===== config.mk =====
export PLATFORM = asap7
export DESIGN_NAME = ads_frame_reader
export DESIGN_NICKNAME = d
export VERILOG_FILES = /design/src/rtl/ads_frame_reader.sv
export SDC_FILE = /design/constraint.sdc
export NUM_CORES = 1
export LEC_CHECK = 0
export BUFFER_PORTS_ARGS = -buffer_cell BUFx2_ASAP7_75t_R
export CAP_MARGIN = 40
export CELL_PAD_IN_SITES_DETAIL_PLACEMENT = 1
export CELL_PAD_IN_SITES_GLOBAL_PLACEMENT = 1
export CORE_MARGIN = 1
export CORE_UTILIZATION = 47
export CORNER = TC
export CTS_CLUSTER_DIAMETER = 30
export DETAILED_ROUTE_END_ITERATION = 12
export PLACE_DENSITY_LB_ADDON = 0.1
export SLEW_MARGIN = 10
export SYNTH_ARGS = -nofsm -noshare
export SYNTH_HDL_FRONTEND = slang
export SYNTH_SLANG_ARGS = --single-unit

===== constraint.sdc =====
# times in ps, capacitances in fF
create_clock -name clk -period 310 [get_ports clk]
set_input_delay 31 -clock clk [delete_from_list [all_inputs] [get_ports clk]]
set_output_delay 31 -clock clk [all_outputs]
set_load 1 [all_outputs]

===== src/rtl/ads_frame_reader.sv =====
// ADS1299 frame read sequencer: on DRDY it drives CS/SCLK, samples DOUT on each SCLK fall
// and forwards every bit to the 8-channel serial-to-parallel chain as a data/strobe pair.
module ads_frame_reader #(
   parameter int CLK_DIV     = 4,
   parameter int FRAME_BITS  = 216,
   parameter int STATUS_BITS = 24
) (
   input  logic                   clk,
   input  logic                   reset,
   input  logic                   en,
   input  logic                   drdy_n,
   input  logic                   dout,
   output logic                   cs_n,
   output logic                   sclk,
   output logic                   serial_out,
   output logic                   serial_clk,
   output logic                   s2p_en,
   output logic [STATUS_BITS-1:0] status_word,
   output logic                   frame_done,
   output logic                   overrun
);

   localparam int CNT_W = $clog2(FRAME_BITS + 1);
   localparam int DIV_W = $clog2(CLK_DIV + 1);

   localparam logic [DIV_W-1:0]       DIV_ZERO  = {DIV_W{1'b0}};
   localparam logic [DIV_W-1:0]       DIV_ONE   = DIV_W'(1);
   localparam logic [DIV_W-1:0]       DIV_LAST  = DIV_W'(CLK_DIV - 1);
   localparam logic [DIV_W-1:0]       HOLD_LAST = DIV_W'(CLK_DIV - 2);
   localparam logic [CNT_W-1:0]       CNT_ZERO  = {CNT_W{1'b0}};
   localparam logic [CNT_W-1:0]       CNT_ONE   = CNT_W'(1);
   localparam logic [CNT_W-1:0]       BITS_LAST = CNT_W'(FRAME_BITS - 1);
   localparam logic [CNT_W-1:0]       STAT_N    = CNT_W'(STATUS_BITS);
   localparam logic [STATUS_BITS-1:0] STAT_ZERO = {STATUS_BITS{1'b0}};

   typedef enum logic [2:0] {
      ST_IDLE  = 3'd0,
      ST_SETUP = 3'd1,
      ST_SHIFT = 3'd2,
      ST_HOLD  = 3'd3,
      ST_DONE  = 3'd4
   } state_t;

   state_t                 state_r, state_s;
   logic [DIV_W-1:0]       div_cnt_r, div_cnt_s;
   logic [CNT_W-1:0]       bit_cnt_r, bit_cnt_s;
   logic                   sample_r, sample_s;
   logic [STATUS_BITS-1:0] shadow_r, shadow_s;
   logic                   sclk_r, sclk_s;
   logic                   serial_out_r, serial_out_s;
   logic                   serial_clk_r, serial_clk_s;
   logic                   s2p_en_r, s2p_en_s;
   logic                   cs_n_r, cs_n_s;
   logic [STATUS_BITS-1:0] status_word_r, status_word_s;
   logic                   frame_done_r, frame_done_s;
   logic                   overrun_r, overrun_s;
   logic                   busy_s;

   logic [1:0]             sync_r;
   logic                   sync_prev_r;
   logic                   drdy_fall_r;

   // DRDY synchroniser and registered falling-edge detector
   always_ff @(posedge clk) begin
      if (reset) begin
         sync_r      <= 2'b11;
         sync_prev_r <= 1'b1;
         drdy_fall_r <= 1'b0;
      end else begin
         sync_r      <= {sync_r[0], drdy_n};
         sync_prev_r <= sync_r[1];
         drdy_fall_r <= sync_prev_r & ~sync_r[1];
      end
   end

   // Next-state and next-output logic; all outputs are registered from these values
   always_comb begin
      state_s      = state_r;
      div_cnt_s    = div_cnt_r;
      bit_cnt_s    = bit_cnt_r;
      sclk_s       = 1'b0;
      sample_s     = 1'b0;
      serial_out_s = serial_out_r;
      serial_clk_s = 1'b0;
      shadow_s     = shadow_r;
      case (state_r)
         ST_IDLE: begin
            div_cnt_s = DIV_ZERO;
            bit_cnt_s = CNT_ZERO;
            if (drdy_fall_r && en) begin
               state_s  = ST_SETUP;
               shadow_s = STAT_ZERO;
            end else begin
               state_s = ST_IDLE;
            end
         end
         ST_SETUP: begin
            if (div_cnt_r == DIV_LAST) begin
               state_s   = ST_SHIFT;
               div_cnt_s = DIV_ZERO;
            end else begin
               div_cnt_s = div_cnt_r + DIV_ONE;
            end
         end
         ST_SHIFT: begin
            sclk_s = sclk_r;
            // A high-to-low SCLK transition samples DOUT; the strobe follows one clk later
            if (div_cnt_r == DIV_LAST) begin
               div_cnt_s = DIV_ZERO;
               sclk_s    = ~sclk_r;
               if (sclk_r) begin
                  serial_out_s = dout;
                  sample_s     = 1'b1;
               end else begin
                  serial_out_s = serial_out_r;
               end
            end else begin
               div_cnt_s = div_cnt_r + DIV_ONE;
            end
            if (sample_r) begin
               serial_clk_s = 1'b1;
               bit_cnt_s    = bit_cnt_r + CNT_ONE;
               if (bit_cnt_r < STAT_N) begin
                  shadow_s = {shadow_r[STATUS_BITS-2:0], serial_out_r};
               end else begin
                  shadow_s = shadow_r;
               end
               if (bit_cnt_r == BITS_LAST) begin
                  state_s   = ST_HOLD;
                  div_cnt_s = DIV_ZERO;
               end else begin
                  state_s = ST_SHIFT;
               end
            end else begin
               serial_clk_s = 1'b0;
            end
         end
         ST_HOLD: begin
            // HOLD starts one clk after the last SCLK fall, hence CLK_DIV-1 clks here
            if (div_cnt_r == HOLD_LAST) begin
               state_s   = ST_DONE;
               div_cnt_s = DIV_ZERO;
            end else begin
               div_cnt_s = div_cnt_r + DIV_ONE;
            end
         end
         ST_DONE: begin
            state_s = ST_IDLE;
         end
         default: begin
            state_s   = ST_IDLE;
            div_cnt_s = DIV_ZERO;
            bit_cnt_s = CNT_ZERO;
         end
      endcase

      busy_s       = (state_s == ST_SETUP) || (state_s == ST_SHIFT) || (state_s == ST_HOLD);
      cs_n_s       = ~busy_s;
      s2p_en_s     = (state_s == ST_SHIFT) || serial_clk_s;
      frame_done_s = (state_s == ST_DONE);
      if (state_s == ST_DONE) begin
         status_word_s = shadow_r;
      end else begin
         status_word_s = status_word_r;
      end
      if (drdy_fall_r && (state_r != ST_IDLE)) begin
         overrun_s = 1'b1;
      end else begin
         overrun_s = overrun_r;
      end
   end

   // State, counters and registered outputs
   always_ff @(posedge clk) begin
      if (reset) begin
         state_r       <= ST_IDLE;
         div_cnt_r     <= DIV_ZERO;
         bit_cnt_r     <= CNT_ZERO;
         sample_r      <= 1'b0;
         shadow_r      <= STAT_ZERO;
         sclk_r        <= 1'b0;
         serial_out_r  <= 1'b0;
         serial_clk_r  <= 1'b0;
         s2p_en_r      <= 1'b0;
         cs_n_r        <= 1'b1;
         status_word_r <= STAT_ZERO;
         frame_done_r  <= 1'b0;
         overrun_r     <= 1'b0;
      end else begin
         state_r       <= state_s;
         div_cnt_r     <= div_cnt_s;
         bit_cnt_r     <= bit_cnt_s;
         sample_r      <= sample_s;
         shadow_r      <= shadow_s;
         sclk_r        <= sclk_s;
         serial_out_r  <= serial_out_s;
         serial_clk_r  <= serial_clk_s;
         s2p_en_r      <= s2p_en_s;
         cs_n_r        <= cs_n_s;
         status_word_r <= status_word_s;
         frame_done_r  <= frame_done_s;
         overrun_r     <= overrun_s;
      end
   end

   assign cs_n        = cs_n_r;
   assign sclk        = sclk_r;
   assign serial_out  = serial_out_r;
   assign serial_clk  = serial_clk_r;
   assign s2p_en      = s2p_en_r;
   assign status_word = status_word_r;
   assign frame_done  = frame_done_r;
   assign overrun     = overrun_r;

endmodule


======== After elaboration in Yosys (flattened, before gate mapping) ========
Cells that the tools add are included.
word-level totals
  register bits after elaboration ......... 74
  latch bits .............................. 0
  memory bits (writable) .................. 0
  ROM bits ................................ 0
  bits of input ports ..................... 5
  memories kept ........................... 0
operators by class
  add/subtract/negate cells ............... 2
  multiply operators ...................... 0
  divide/modulo/power cells ............... 0
  magnitude comparators ................... 1
  eq/ne operators ......................... 14
  shifts and indexed selects .............. 0
  mux-type cells .......................... 20
  bitwise logic cells ..................... 7
  reduce and logical (&&, ||, !) cells .... 14
operators with widths
  kind                                                 count
  two-way mux 24 bit                                   3
  case mux 24 bit (2 select lines)                     1
  case mux 3 bit (4 select lines)                      2
  two-way mux 3 bit                                    7
  equality test 3 x 2 -> 1 bit, second input constant  6
  case mux 8 bit (2 select lines)                      1
  adder 8 x 1 -> 8 bit, second input constant          1
  equality test 8 bit, second input constant           1
  < comparator 8 x 5 -> 1 bit, second input constant   1
  two-way mux 8 bit                                    1
  equality test 3 x 1 -> 1 bit, second input constant  2
  equality test 3 bit, second input constant           2
  != test 2 bit, second input constant                 3
  inverter 1 bit                                       6
  OR reduction 3 bit                                   2
  two-way mux 1 bit                                    5
  AND reduction 4 bit                                  1
  adder 3 x 1 -> 3 bit, second input constant          1
  zero test 3 bit                                      1
  logical OR 1 bit                                     3
  AND reduction 3 bit                                  1
  nonzero test 3 bit                                   1
  logical AND 1 bit                                    2
  AND reduction 2 bit                                  1
  other kinds (3)                                      3

======== Depth between registers and ports, before layout ========
Gate-level depths: netlist of run 1.
  depth in word-level cells ............... 8
  mapped depth ............................ 8

======== Worst setup path before layout of run 1 ========
No wires, ideal clock.
  path kind ............................... flip-flop to flip-flop
  start ................................... register state_r[1]
  end ..................................... register shadow_r[11]
  library setup time ...................... 21.4 ps
  data arrival time ....................... 258.3 ps
  slack ................................... 30.3 ps
  cell stages (with the launch flop) ...... 8
  cells stage by stage .................... DFFHQNx1 > INVx1 > AND3x1 > BUFx3 > AND2x2 > AOI22x1 > BUFx4f > AOI22x1
on the way
  word-level cells in the longest chain between the ends .. 3
  elaborated cells between the ends (all ways) .. 8
  those cells by class .................... 4 x eq/ne; 1 x mux; 3 x reduce/logical
ends and longest elaborated chain
  item                                                             line  source
  start: declaration                                               44    state_t state_r, state_s;
  start signal: assignment                                         190   state_r <= state_s;
  equality test 3 x 2 -> 1 bit or zero test 3 bit (tied branches)  86    case (state_r)
  != test 2 bit (no line) or nonzero test 2 bit (tied branches)    n/a
  AND reduction 4 bit (no line)                                    n/a
  end signal: assignment                                           194   shadow_r <= shadow_s;
  end: declaration                                                 48    logic [STATUS_BITS-1:0] shadow_r, shadow_s;
Several ways; a longest one is shown, not always the timed one.
A chain may end at the register's enable or synchronous reset.

======== Final worst setup path of run 1 ========
Ends and elaborated chain as after synthesis.

==> run summary, run 1 <==
outcome: complete, no violations
instance area at placement: 50.5 µm²
Worst path most repeated cell: AOI22x1_ASAP7_75t_R
category of the worst setup path launch point: flop
basic-gate share of the synthesized area counting and, or, nand and nor cells: 0.189
endpoint class of the critical path: flop
Post-Syn Nets: 371
die area: 144 µm²
origin of the worst setup path: state_r[1]
total length of routed wires: 882 µm
Skew-Pair Late Insertion Delay: 64 ps
HPWL reported at the end of detailed placement: 621 µm
number of different library cells in the post-synthesis netlist: 30
core box area: 96.6 µm²
remaining global-route overflow: 0
number of design-rule violations left by the first detailed-router iteration: 104
router iterations before antenna repair: 5
dominant combinational cell family by area after synthesis: compound AO/OA/AOI/OAI gates
number of synthesized register bits: 73
cell at the root of the clock tree: BUFx2_ASAP7_75t_R
count of synthesis-stage warnings from yosys: 1
cell chain of the critical path: INVx1 > AND3x1 > AND2x2 > AOI22x1 > BUFx3 > AOI22x1
worst endpoint required time: 359 ps
routability congestion estimate from global placement: 0.513
total power: 489 µW
M2 capacity usage during global routing: 0.175
I/O pin cnt: 36
number of I/O port buffers: 35
number of remaining DRC errors: 0
fraction of registers with async set or reset after synthesis: 0
Crit Reg-Reg Endpoint: shadow_r[11]
diode count: 0
final core occ: 0.543
library cell contributing the largest single delay on the critical path: DFFHQNx2_ASAP7_75t_R
worst hold start: dout
Setup violations, final: 0
Worst path top cell family by delay: simple AND/OR/NAND/NOR gates
setup repair after global routing missed its margin: no
mean cell area of the mapped netlist: 0.128 µm²
total power divided by cell area: 9340 nW/µm²
top library cells by usage in the layout, fill and taps aside: DFFHQNx1_ASAP7_75t_R (72), INVx1_ASAP7_75t_R (67), BUFx2_ASAP7_75t_R (50)
maximum fanout count along the critical path: 15
final max-slew violation count: 0
post-synthesis to final-layout area growth: 11.8%
Max-slew headroom: 0.627
R2R Path Start: state_r[1]
total vias in the final route: 3,174
leakage power: 0.0509 µW
slack of the worst reg-to-reg path: 12 ps
final worst-path cycle share: 0.962
Primary FF master, synth: DFFHQNx1_ASAP7_75t_R
Post-Synthesis Cells: 366
Worst Clk Skew: 5.12 ps
netlist area before placement: 46.9 µm²
power share of the sequential group: 0.574
share of the synthesized area in compound gates (AO/OA/AOI/OAI): 0.238
delay of the slowest cell on the worst path: 80 ps
Inserted Clock Buffers: 9
Worst Tran Pin Value: 119 ps
part of the power in combinational logic: 0.030
share of synthesized area occupied by flip-flops and latches: 0.454
cell-internal power: 384 µW
Period minus WS final: 298 ps
Reg2Reg Depth: 6
worst vdd ir: 3.22 mV
end point of the most critical hold path: serial_out
worst path arrival time: 347 ps
WP buf/inv: 2
cell row count: 36
fraction of layout instances using a drive strength above 1: 0.278
mean routed wirelength per cell: 1.84 µm
first-pass GRT wire length: 1.47 mm
M4 global-route usage: 0.0212
fillers: 703
final number of hold-violating endpoints: 0
clock group share of total power: 0.397
Switching Share: 0.216
pin count of the biggest net entering global routing: 35
TritonCTS clock tree: built
M3 capacity usage during global routing: 0.155
hold path depth: 3
Total Routing Usage GR: 0.0778
global-route layer with the greatest usage: M2
via-per-instance ratio: 6.63
f_max: 3350 MHz
die width: 12.0 µm
H-Tree Level Count: 3
Reg clk slew, reported paths: 35 ps
xor/xnor cell area share of the yosys netlist: 0.00342
number of global-route vias before repair: 3,163
setup total negative slack: 0 ps
most frequent standard cell in the layout excluding fill and tap cells: DFFHQNx1_ASAP7_75t_R
Initial Utilization: 0.485
Crit Path Class: reg -> reg
clock tree sinks: 73
Net count, final: 407
Max-cap violations: 0
post-synthesis adder-cell area fraction: 0
final instance area: 52.4 µm²
final antenna-violating net count: 0
clk buf depth: 2
Die Height: 12.0 µm
switching power total: 105 µW
worst min path class: in -> reg
power groups by stage:
stage	sequential, µW	clock, µW	combinational [µW]
2_1_floorplan	293	0	12.8
3_3_place_gp	293	0	14.1
4_1_cts	281	197	14.6
5_1_grt	281	205	15.4
3_5_place_dp	293	0	14.2
6_report	281	194	14.5
layer usage:
layer | wire length, µm | part of all wire | vias to the layer above
M1 | - | - | 1308
M6 | 0 | 0 | 0
M3 | 439 | 0.50 | 110
M5 | 22 | 0.025 | 0
M7 | 0 | 0 | -
M4 | 51 | 0.058 | 27
M2 | 369 | 0.42 | 1729
worst register-to-register path: cells and delay by family (launching register included):
family          cells  stage delay [ps]
flops               1               80
compound gates      2               40
simple gates        2               93
buf+inv             2               70
cells by family after synthesis:
family          after synthesis
compound gates               99
xor+xnor                      1
buf+inv                      94
flops                        73
simple gates                 99
registers in the layout (all words and copies together), names as in the netlist, 2 cells and up:
name and count:
shadow_r 24, div_cnt_r 3, state_r 3, sync_r 2
status_word 24, bit_cnt_r 8
Yosys cell counts (6+ instances only):
master / number / area share
AOI22x1_ASAP7_75t_R: 18 / 0.056
NAND2x1_ASAP7_75t_R: 24 / 0.045
INVx1_ASAP7_75t_R: 67 / 0.063
OR3x1_ASAP7_75t_R: 42 / 0.078
OR4x1_ASAP7_75t_R: 6 / 0.013
BUFx2_ASAP7_75t_R: 19 / 0.030
DFFHQNx1_ASAP7_75t_R: 73 / 0.45
OA211x2_ASAP7_75t_R: 28 / 0.070
AND3x1_ASAP7_75t_R: 11 / 0.021
AO21x1_ASAP7_75t_R: 33 / 0.062
through the flow:
step	setup slack, ps	hold slack, ps	cells
finish	11.9	14.0	479
detailed placement	17.8	47.5	461
global route	3.29	8.57	479
global placement	25.9	45.8	461
floorplan	30.3	41.1	366
CTS	12.6	11.9	479
final cells by class:
type,instances,area [µm²],area share
Timing Repair Buffer,51,3.98,0.0759
Sequential cell,73,21.3,0.406
Tap cell,72,2.10,0.0401
Clock buffer,16,1.79,0.0342
Inverter,68,3.05,0.0581
Multi-Input combinational cell,199,20.2,0.385
worst max path at each step:
stage / to / cells past startpoint / slack [ps]
2_1_floorplan: shadow_r[11] / 7 / 30
3_3_place_gp: shadow_r[8] / 6 / 26
3_5_place_dp: shadow_r[8] / 6 / 18
4_1_cts: shadow_r[11] / 6 / 13
5_1_grt: shadow_r[11] / 6 / 3
6_report: shadow_r[11] / 6 / 12
repair_timing:
item / 4_1_cts / 5_1_grt
setup buffers: 0 / 0
hold endpoints to repair: 1 / 0
endpoints found under the setup margin: 0 / 1
hold buffers: 2 / 0
gates resized for setup: 0 / 1
Power figures use the tool's default switching activity.
==> run 2, diff against run 1 <==
Settings changed: ABC_AREA set to 1, CORE_MARGIN 1 to 1.2, PLACE_DENSITY set to 0.83, PLACE_DENSITY_LB_ADDON 0.1 to not set.
==> run summary, run 2 <==
Switching Share: 0.219 (+0.00321)
number of remaining DRC errors: 0 (unchanged)
final number of hold-violating endpoints: 0 (unchanged)
pin count of the biggest net entering global routing: 50 (+43%)
number of I/O port buffers: 35 (unchanged)
number of different library cells in the post-synthesis netlist: 27 (-10%)
maximum fanout count along the critical path: 17 (+2)
Post-Synthesis Cells: 395 (+7.9%)
diode count: 0 (unchanged)
total vias in the final route: 3,151 (-0.72%)
top library cells by usage in the layout, fill and taps aside: INVx1_ASAP7_75t_R (78), DFFHQNx1_ASAP7_75t_R (73), NAND2x1_ASAP7_75t_R (57)
mean routed wirelength per cell: 1.65 µm (-11%)
number of global-route vias before repair: 3,212 (+1.5%)
Worst Clk Skew: 6.57 ps (+1.45 ps)
Period minus WS final: 293 ps (-4.66 ps)
Post-Syn Nets: 400 (+7.8%)
worst vdd ir: 3.37 mV (+4.8%)
total power divided by cell area: 8730 nW/µm² (-6.5%)
number of synthesized register bits: 73 (unchanged)
final antenna-violating net count: 0 (unchanged)
power share of the sequential group: 0.568 (-0.006)
first-pass GRT wire length: 1.47 mm (-0.14%)
cell-internal power: 384 µW (about the same)
Max-cap violations: 0 (unchanged)
category of the worst setup path launch point: flop
worst path arrival time: 342 ps (-5 ps)
share of synthesized area occupied by flip-flops and latches: 0.423 (-0.0313)
number of design-rule violations left by the first detailed-router iteration: 58 (-44%)
fraction of layout instances using a drive strength above 1: 0.248 (-0.0293)
TritonCTS clock tree: built
Reg clk slew, reported paths: 37 ps (+2 ps)
worst min path class: in -> reg
fraction of registers with async set or reset after synthesis: 0 (unchanged)
Worst Tran Pin Value: 114 ps (-5.08 ps)
Net count, final: 440 (+8.1%)
tightest hold margin: 12.3 ps (-1.74 ps)
synth top area cells: DFFHQNx1_ASAP7_75t_R (42%), AOI21x1_ASAP7_75t_R (10%), NAND2x1_ASAP7_75t_R (9.9%), INVx1_ASAP7_75t_R (6.8%), OA211x2_ASAP7_75t_R (5.6%)
Skew-Pair Late Insertion Delay: 65 ps (about the same)
netlist area before placement: 50.3 µm² (+7.4%)
worst endpoint required time: 358 ps (about the same)
Synth top cells by count: INVx1_ASAP7_75t_R (78), DFFHQNx1_ASAP7_75t_R (73), NAND2x1_ASAP7_75t_R (57)
router iterations before antenna repair: 5 (unchanged)
setup total negative slack: 0 ps (unchanged)
Max-slew headroom: 0.643 (+0.0159)
remaining global-route overflow: 0 (unchanged)
HPWL reported at the end of detailed placement: 618 µm (-0.45%)
outcome: complete, no violations
routability congestion estimate from global placement: 0.547 (+6.7%)
clk buf depth: 2 (unchanged)
switching power total: 108 µW (+2.0%)
clock group share of total power: 0.395 (-0.002)
leakage power: 0.0531 µW (+4.3%)
part of the power in combinational logic: 0.036 (+0.006)
Inserted Clock Buffers: 9 (unchanged)
mean cell area of the mapped netlist: 0.127 µm² (-0.48%)
endpoint class of the critical path: flop
via-per-instance ratio: 6.14 (-7.3%)
cell row count: 37 (+2.8%)
library cell occupying the most area in the post-synthesis netlist: DFFHQNx1_ASAP7_75t_R
cell chain of the critical path: INVx2 > AND3x1 > BUFx3 > NAND2x1 > INVx2 > BUFx6f > NAND2x1 > AOI21x1
Die Height: 12.7 µm (+6.4%)
library cell contributing the largest single delay on the critical path: DFFHQNx1_ASAP7_75t_R
die width: 12.7 µm (+6.4%)
WP buf/inv: 4 (+2)
share of Yosys cell area claimed by the top area cell type: 0.423 (-0.0313)
core box area: 102 µm² (+6.1%)
f_max: 3410 MHz (+1.6%)
setup repair after global routing missed its margin: no
final max-slew violation count: 0 (unchanged)
clock tree sinks: 73 (unchanged)
delay of the slowest cell on the worst path: 62 ps (-18 ps)
H-Tree Level Count: 3 (unchanged)
count of synthesis-stage warnings from yosys: 1 (unchanged)
final worst-path cycle share: 0.947 (-0.0150)
most frequent cell after synthesis: INVx1_ASAP7_75t_R
cell at the root of the clock tree: BUFx2_ASAP7_75t_R
I/O pin cnt: 36 (unchanged)
post-synthesis to final-layout area growth: 11.9% (about the same)
Setup violations, final: 0 (unchanged)
Primary FF master, synth: DFFHQNx1_ASAP7_75t_R
most frequent standard cell in the layout excluding fill and tap cells: INVx1_ASAP7_75t_R
Total Routing Usage GR: 0.0688 (-0.00901)
# Post-CTS Setup Buffers: 0 (unchanged)
total length of routed wires: 845 µm (-4.2%)
Initial Utilization: 0.491 (+0.00583)
Crit Path Class: reg -> reg
die area: 163 µm² (+13%)
Worst path top cell family by delay: buffers and inverters
[run 2: cell count changes in the layout (fill, tap and decap cells not counted), sizes merged, moves of 13 or more]
cell | previous run | this run
AOI22 | 18 | 1
NAND2 | 24 | 59
OAI21 | 5 | 22
AO21 | 33 | 4
OR3 | 42 | 1
AOI21 | 4 | 43
INV | 68 | 81
NAND3 | 0 | 14
[run 2: logic make-up (layout without fill, tap and decap cells)]
| logic type | after synthesis | count (layout) | share of synthesized area |
|---|---|---|---|
| compound gates | 101 | 101 | 0.232 |
| xor+xnor | 2 | 2 | 0.00637 |
| buf+inv | 102 | 146 | 0.109 |
| flops | 73 | 73 | 0.423 |
| simple gates | 117 | 117 | 0.230 |
[run 2: what timing repair did]
item / CTS / global route
gates resized for setup: 0 / 0
hold endpoints to repair: 2 / 4
hold buffers: 3 / 1
[run 2: area by class of cell]
class	count	area [µm²]
fillers	735	46.2
multi-input cells	220	23.6
flip-flops and latches	73	21.3
repair buffers	50	3.98
inverters	81	3.59
well taps	74	2.16
clock buffers	15	1.76
[run 2: worst paths after layout]
check	from	endpoint	cells past startpoint	slack (ps)
setup / recovery	state_r[1]	shadow_r[8]	8	17
hold / removal	dout	serial_out	5	12
setup reg to reg	state_r[1]	shadow_r[8]	8	17
hold reg to reg	sync_r[0]	sync_r[1]	1	45
[run 2: power groups by stage]
stage | Sequential, µW | Clock (µW) | Combinational, µW
after floorplan | 292 | 0 | 15.4
after global placement | 292 | 0 | 16.9
after detailed placement | 292 | 0 | 17.1
after CTS | 280 | 196 | 17.8
after global routing | 279 | 206 | 19.0
final | 280 | 194 | 17.9
[run 2: metal layers]
| metal | wire [µm] | up-vias | share of wire | track usage |
|---|---|---|---|---|
| M1 | - | 1331 | - | - |
| M2 | 369 | 1699 | 0.44 | 0.155 |
| M3 | 412 | 89 | 0.49 | 0.137 |
| M4 | 37 | 32 | 0.044 | 0.0177 |
| M5 | 25 | 0 | 0.030 | 0.0269 |
| M6 | 0 | 0 | 0 | 0 |
| M7 | 0 | - | 0 | 0 |
[run 2: worst min-delay path, cell delays in order]
cell and delay (ps):
BUFx2_ASAP7_75t_R 15, BUFx2_ASAP7_75t_R 18, INVx1_ASAP7_75t_R 9, AOI21x1_ASAP7_75t_R 9, OA21x2_ASAP7_75t_R 16
[run 2: metrics by stage]
stage / power, µW / worst slack, ps / std cells / instance area (µm²) / util
6_report: 492 / 16.5 / 513 / 56.3 / 0.550
3_3_place_gp: 309 / 27.1 / 494 / 54.3 / 0.530
4_1_cts: 493 / 17.2 / 512 / 56.3 / 0.549
3_5_place_dp: 309 / 22.2 / 494 / 54.3 / 0.530
5_1_grt: 504 / 1.62 / 513 / 56.3 / 0.550
2_1_floorplan: 308 / 35.4 / 395 / 50.3 / -
